File: src/rtl/matrix_pkg.sv
// Shared defaults, FSM encoding and element addressing for the matrix MAC engine.
// Elements are stored row-major in a MAX_DIM x MAX_DIM grid regardless of the active size.
package matrix_pkg;

  localparam int MAX_DIM_DEF = 5;
  localparam int ELEM_W_DEF  = 8;
  localparam int ACC_W_DEF   = 2 * ELEM_W_DEF + $clog2(MAX_DIM_DEF);

  typedef enum logic [1:0] {
    ST_IDLE  = 2'd0,
    ST_CHECK = 2'd1,
    ST_MAC   = 2'd2,
    ST_DONE  = 2'd3
  } state_t;

  function automatic int elem_idx(input int r, input int c, input int dim);
    return r * dim + c;
  endfunction

endpackage

File: src/rtl/matrix_mac_cell.sv
// One multiply-accumulate step plus the truncate/saturate clamp for the output element.
// Purely combinational; the engine owns the accumulator register.
module matrix_mac_cell
  import matrix_pkg::*;
#(
  parameter int ELEM_W = ELEM_W_DEF,
  parameter int ACC_W  = ACC_W_DEF
) (
  input  logic [ELEM_W-1:0] a,
  input  logic [ELEM_W-1:0] b,
  input  logic [ACC_W-1:0]  acc_in,
  input  logic              sat,
  output logic [ACC_W-1:0]  acc_sum,
  output logic [ELEM_W-1:0] result
);

  logic [2*ELEM_W-1:0] prod;

  assign prod    = (2*ELEM_W)'(a) * (2*ELEM_W)'(b);
  assign acc_sum = acc_in + ACC_W'(prod);

  // Any bit above the element width means the sum does not fit.
  assign result = (sat && (|acc_sum[ACC_W-1:ELEM_W])) ? {ELEM_W{1'b1}}
                                                      : acc_sum[ELEM_W-1:0];

endmodule

File: src/rtl/matrix_mac_engine.sv
// Sequential matrix multiplier: validates dimensions, then computes C = A x B
// with one product per cycle, writing each element as its dot product completes.
module matrix_mac_engine
  import matrix_pkg::*;
#(
  parameter int MAX_DIM = MAX_DIM_DEF,
  parameter int ELEM_W  = ELEM_W_DEF,
  parameter int DIM_W   = $clog2(MAX_DIM + 1)
) (
  input  logic                                clk,
  input  logic                                reset,
  input  logic                                start,
  input  logic                                sat,
  input  logic [DIM_W-1:0]                    a_m,
  input  logic [DIM_W-1:0]                    a_n,
  input  logic [DIM_W-1:0]                    b_m,
  input  logic [DIM_W-1:0]                    b_n,
  input  logic [2*MAX_DIM*MAX_DIM*ELEM_W-1:0] matrices_in,
  output logic                                busy,
  output logic                                done,
  output logic                                valid,
  output logic                                error,
  output logic [DIM_W-1:0]                    c_m,
  output logic [DIM_W-1:0]                    c_n,
  output logic [MAX_DIM*MAX_DIM*ELEM_W-1:0]   matrices_out
);

  localparam int ACC_W  = 2 * ELEM_W + $clog2(MAX_DIM);
  localparam int NUM_EL = MAX_DIM * MAX_DIM;
  localparam int MAT_W  = NUM_EL * ELEM_W;
  localparam int IDX_W  = $clog2(NUM_EL);
  localparam logic [DIM_W-1:0] DIM_MAX = DIM_W'(MAX_DIM);
  localparam logic [DIM_W-1:0] DIM_ONE = DIM_W'(1);

  state_t state_reg, state_next;

  logic [MAT_W-1:0]  a_reg, b_reg;
  logic              sat_reg;
  logic [DIM_W-1:0]  a_m_reg, a_n_reg, b_m_reg, b_n_reg;
  logic [DIM_W-1:0]  i_reg, j_reg, k_reg;
  logic [ACC_W-1:0]  acc_reg;
  logic              busy_reg, done_reg, valid_reg, error_reg;
  logic [DIM_W-1:0]  c_m_reg, c_n_reg;
  logic [ELEM_W-1:0] c_arr_reg [NUM_EL];

  logic [ELEM_W-1:0] a_arr [NUM_EL];
  logic [ELEM_W-1:0] b_arr [NUM_EL];
  logic [IDX_W-1:0]  a_idx, b_idx, c_idx;
  logic [ACC_W-1:0]  acc_sum;
  logic [ELEM_W-1:0] c_elem;
  logic              dim_bad, last_k, last_j, last_i;

  genvar gi;
  generate
    for (gi = 0; gi < NUM_EL; gi++) begin : g_elems
      assign a_arr[gi] = a_reg[gi*ELEM_W +: ELEM_W];
      assign b_arr[gi] = b_reg[gi*ELEM_W +: ELEM_W];
      assign matrices_out[gi*ELEM_W +: ELEM_W] = c_arr_reg[gi];
    end
  endgenerate

  assign dim_bad = (a_m_reg == '0) || (a_n_reg == '0) || (b_m_reg == '0) || (b_n_reg == '0) ||
                   (a_m_reg > DIM_MAX) || (a_n_reg > DIM_MAX) ||
                   (b_m_reg > DIM_MAX) || (b_n_reg > DIM_MAX) ||
                   (a_n_reg != b_m_reg);

  assign last_k = (k_reg == a_n_reg - DIM_ONE);
  assign last_j = (j_reg == b_n_reg - DIM_ONE);
  assign last_i = (i_reg == a_m_reg - DIM_ONE);

  assign a_idx = IDX_W'(elem_idx(int'(i_reg), int'(k_reg), MAX_DIM));
  assign b_idx = IDX_W'(elem_idx(int'(k_reg), int'(j_reg), MAX_DIM));
  assign c_idx = IDX_W'(elem_idx(int'(i_reg), int'(j_reg), MAX_DIM));

  matrix_mac_cell #(
    .ELEM_W (ELEM_W),
    .ACC_W  (ACC_W)
  ) u_mac_cell (
    .a       (a_arr[a_idx]),
    .b       (b_arr[b_idx]),
    .acc_in  (acc_reg),
    .sat     (sat_reg),
    .acc_sum (acc_sum),
    .result  (c_elem)
  );

  always_ff @(posedge clk) begin
    if (reset) state_reg <= ST_IDLE;
    else       state_reg <= state_next;
  end

  always_comb begin
    state_next = state_reg;
    case (state_reg)
      ST_IDLE:  if (start) state_next = ST_CHECK;
      ST_CHECK: state_next = dim_bad ? ST_DONE : ST_MAC;
      ST_MAC:   if (last_k && last_j && last_i) state_next = ST_DONE;
      ST_DONE:  state_next = ST_IDLE;
      default:  state_next = ST_IDLE;
    endcase
  end

  always_ff @(posedge clk) begin
    if (reset) begin
      a_reg     <= '0;
      b_reg     <= '0;
      sat_reg   <= 1'b0;
      a_m_reg   <= '0;
      a_n_reg   <= '0;
      b_m_reg   <= '0;
      b_n_reg   <= '0;
      i_reg     <= '0;
      j_reg     <= '0;
      k_reg     <= '0;
      acc_reg   <= '0;
      busy_reg  <= 1'b0;
      done_reg  <= 1'b0;
      valid_reg <= 1'b0;
      error_reg <= 1'b0;
      c_m_reg   <= '0;
      c_n_reg   <= '0;
      c_arr_reg <= '{default: '0};
    end else begin
      case (state_reg)
        ST_IDLE: begin
          done_reg <= 1'b0;
          if (start) begin
            a_reg     <= matrices_in[MAT_W-1:0];
            b_reg     <= matrices_in[2*MAT_W-1:MAT_W];
            sat_reg   <= sat;
            a_m_reg   <= a_m;
            a_n_reg   <= a_n;
            b_m_reg   <= b_m;
            b_n_reg   <= b_n;
            busy_reg  <= 1'b1;
            valid_reg <= 1'b0;
            error_reg <= 1'b0;
            c_m_reg   <= '0;
            c_n_reg   <= '0;
            c_arr_reg <= '{default: '0};
          end
        end
        ST_CHECK: begin
          if (dim_bad) begin
            error_reg <= 1'b1;
          end else begin
            c_m_reg <= a_m_reg;
            c_n_reg <= b_n_reg;
            acc_reg <= '0;
            i_reg   <= '0;
            j_reg   <= '0;
            k_reg   <= '0;
          end
        end
        ST_MAC: begin
          // The final product of a dot product goes straight to C, never through acc.
          if (last_k) begin
            c_arr_reg[c_idx] <= c_elem;
            acc_reg <= '0;
            k_reg   <= '0;
            if (last_j) begin
              j_reg <= '0;
              i_reg <= i_reg + DIM_ONE;
            end else begin
              j_reg <= j_reg + DIM_ONE;
            end
          end else begin
            acc_reg <= acc_sum;
            k_reg   <= k_reg + DIM_ONE;
          end
        end
        ST_DONE: begin
          done_reg  <= 1'b1;
          valid_reg <= !error_reg;
          busy_reg  <= 1'b0;
        end
        default: ;
      endcase
    end
  end

  assign busy  = busy_reg;
  assign done  = done_reg;
  assign valid = valid_reg;
  assign error = error_reg;
  assign c_m   = c_m_reg;
  assign c_n   = c_n_reg;

endmodule

File: config.mk
export PLATFORM = asap7
export DESIGN_NAME = matrix_mac_engine
export DESIGN_NICKNAME = d
export VERILOG_FILES = /design/src/rtl/matrix_pkg.sv /design/src/rtl/matrix_mac_cell.sv /design/src/rtl/matrix_mac_engine.sv
export SDC_FILE = /design/constraint.sdc
export NUM_CORES = 2
export LEC_CHECK = 0
export BUFFER_PORTS_ARGS = -buffer_cell BUFx4_ASAP7_75t_R
export CAP_MARGIN = 15
export CORE_MARGIN = 1
export CORE_UTILIZATION = 43
export CORNER = TC
export DETAILED_ROUTE_END_ITERATION = 10
export GPL_TIMING_DRIVEN = 0
export PLACE_DENSITY = 0.67
export SKIP_LAST_GASP = 1
export SYNTH_ARGS = -nofsm -noshare
export SYNTH_HDL_FRONTEND = slang
export SYNTH_SLANG_ARGS = --single-unit
export TNS_END_PERCENT = 20
File: constraint.sdc
# times in ps, capacitances in fF
create_clock -name clk -period 1245 [get_ports clk]
set_clock_uncertainty 20 [all_clocks]
set_input_delay 62.25 -clock clk [delete_from_list [all_inputs] [get_ports clk]]
set_output_delay 62.25 -clock clk [all_outputs]
set_load 2 [all_outputs]
==> impl_results.md <==
- Status: finished, violations left
- Failing checks: setup timing
- Final #Nets: 6105
- Post-route ant nets: 0
- Lkg Pwr: between 600 and 700 nW
- Reg-to-reg slack, setup: -71 ps
- CTS tree: built
- Vias/cell: roughly 7.8
- Core outline area: ~1200 sq um
- Worst-Margin Slew: approximately 220 ps
- Crit path launch: k_reg[0]
- Root buffer cell: BUFx8
- Vias in the first global route: 41788
- Crit path DAT: roughly 1400 ps
- Crit. End Element: flop
- Synthesized area: roughly 520 sq um
- Share of cells above drive strength 1: 0.527
- GPL Wtd Cong: about 0.63
- Number of remaining DRC errors: 0
- Largest cells by area after synthesis: DFFHQNx1, OA211x2, NAND2x1
- Total gr overflow: 0
- Post-route setup slack: -70.9 ps
- Util after Layout: 0.572
- Synth Net Count: 4540
- Setup TNS: -11577 ps
- Peak Freq: about 760 MHz
- Post-synthesis sequential area ratio: 0.369
- Hold Path Class: in -> reg
- DR pass1 iterations: 5
- Reg clk slew, reported paths: approximately 19 ps
- Initial core utilization: 0.435
- Clk pwr share: 0.235
- RSZ-0062 raised after global routing: yes
- Die width: roughly 37 um
- TritonCTS Buffers: 39
- Max cap viols: 0
- IO Pins: ~630
- Initial DRC Count: roughly 1100
- FF-to-FF path depth: 39
- Main synth FF type: DFFHQNx1
- Die H: about 37 um
- Max-slew violations: 0
- Critical-path maximum fanout: 10
- Fin. Hold Viols: 0
- Slowest stage delay, CP: roughly 67 ps
- Routed WL per cell: ~2.9 um
- Final setup vio count: 200
- Psw: between 700 and 800 uW
- Worst relative slew slack: 0.316
- Fin crit period: between 1000 and 1500 ps
- Die area: between 1000 and 1500 sq um
- Worst r2r dst: matrices_out[193]
- Logic gate share of total power: 0.407
- Share of power burned in registers: 0.358
- Avg Inst Size Synth: 0.127 sq um
- Post-synth top area cell: DFFHQNx1
- Yosys cell types: between 40 and 50
- Slowest-stage cell, CP: FAx1
- Cells after synthesis: about 4100
- Worst Setup EP: matrices_out[193]
- Switching Fraction: 0.346
- Peak VDD IR: approximately 0.0015 V
- CTS Buffer Depth: 3
- Via count: approximately 47000
- Worst-Skew Late Latency: about 100 ps
- Pwr per Cell Area: ~3100 nW/um^2
- H-tree depth: 2
- Most frequent cells in the layout: BUFx2, DFFHQNx1, BUFx4
- Yosys top cell area share: 0.369
- Leading cell type in the layout, fill and taps excluded: BUFx2
- Port Buffers: 624
- Yosys reg bits: between 600 and 700
- First-pass GRT wire length: roughly 25 mm
- Kind of critical path: reg -> reg
- YS warnings: 1
- Area Overhead vs Synth: 31.6%
- Pre-CTS WS: -325 ps
- Final critical-path share of the clock period: 1.06
- Total GRT Usage: 0.152
- Worst r2r src: k_reg[0]
- Worst Setup Start Kind: flop
- DPL Wire Length: ~13 mm
- Most common cell on crit path: BUFx3
- Num Clock Sinks: about 650
- Async SR Flop Fraction: 0
- Antenna Cells: 0
- Pin count of the biggest net entering global routing: 24
- Required @ worst endpoint: between 1000 and 1500 ps
- Post-Route WL: ~18 mm
- # rows: approximately 130
- Int Power: between 1 and 1.5 mW
==> stage by stage <==
step	hold slack (ps)	cells	total power [mW]	instance area (sq um)
2_1_floorplan	30.6	4072	1.38	517
3_3_place_gp	32.0	5014	1.53	590
3_5_place_dp	32.3	5014	1.53	590
4_1_cts	1.70	5968	2.10	677
5_1_grt	1.32	5984	2.17	678
6_report	9.56	5984	2.12	678
==> power groups by stage <==
stage          registers, mW  logic [mW]  clock network [mW]
2_1_floorplan          0.768       0.612                   0
3_3_place_gp           0.779       0.755                   0
3_5_place_dp           0.778       0.757                   0
4_1_cts                0.759       0.847               0.498
5_1_grt                0.759       0.891               0.515
6_report               0.758       0.864               0.499
==> timing repair <==
item	4_1_cts	5_1_grt
setup buffers	66	17
endpoints found under the setup margin	213	201
hold endpoints to repair	413	0
hold buffers	815	0
gates cloned	7	0
resized for setup	116	15
pin swaps	52	42
==> worst min-delay path by stage <==
| stage | from | end | slack, ps | cells past startpoint |
|---|---|---|---|---|
| floorplan | matrices_out[123] | matrices_out[123] | 31 | 1 |
| finish | matrices_in[198] | a_reg[198] | 10 | 3 |
| CTS | matrices_in[198] | a_reg[198] | 2 | 3 |
| global placement | matrices_out[123] | matrices_out[123] | 32 | 1 |
| detailed placement | matrices_out[123] | matrices_out[123] | 32 | 1 |
| global route | matrices_in[198] | a_reg[198] | 1 | 3 |
==> layout make-up <==
type	instances	area, sq um
plain buffers	342	31.2
clock buffers	57	15.1
clock inverters	13	1.78
fillers	6091	507
inverters	376	16.6
multi-input cells	2696	282
flip-flops and latches	653	190
well taps	318	9.27
repair buffers	1529	132
==> worst max-delay path: cells and delay by family, from the launching register on <==
family,cells,cell delay (ps)
AO/OA/AOI/OAI,12,322
XOR/XNOR,1,29
adder cells (fa/ha/maj),4,225
buffers and inverters,15,407
flip-flops,1,54
AND/OR/NAND/NOR,7,219
==> synthesized netlist by cell type, types with 7 or more instances <==
master      n
NOR2x1     90
NAND2x1   492
AO32x1     12
XOR2x2     22
AO21x1    418
OR2x2     152
OR4x1      28
BUFx2     309
AND4x1     35
OA211x2   511
BUFx3      16
OA21x2     53
AO31x2      8
OR5x1      11
AOI21x1   184
OR3x1     112
OAI22x1    23
OA33x2     13
AOI211x1   17
XNOR2x2    48
AND3x1     72
MAJx2      14
AND2x2    177
NOR3x1      7
INVx1     375
OAI21x1    63
BUFx6f     20
AND5x1     42
DFFHQNx1  653
FAx1       52
==> kinds of logic (layout without fill, tap and decap cells) <==
kind of cell	after synthesis	count (layout)	synth area share
AND/OR/NAND/NOR	1225	1225	0.214
adder cells (fa/ha/maj)	66	66	0.0242
buffers and inverters	723	2317	0.0850
flip-flops	653	653	0.369
AO/OA/AOI/OAI	1333	1333	0.285
XOR/XNOR	72	72	0.0225
==> layer usage <==
layer	wire [um]	part of all wire	track usage	vias up
M7	6	0.00034	0	-
M6	1	0.000057	0	5
M5	629	0.036	0.0356	7
M4	2300	0.13	0.0484	493
M3	8390	0.48	0.308	3802
M2	6300	0.36	0.351	25387
M1	-	-	-	17051
(Power assumes the default switching activity.)
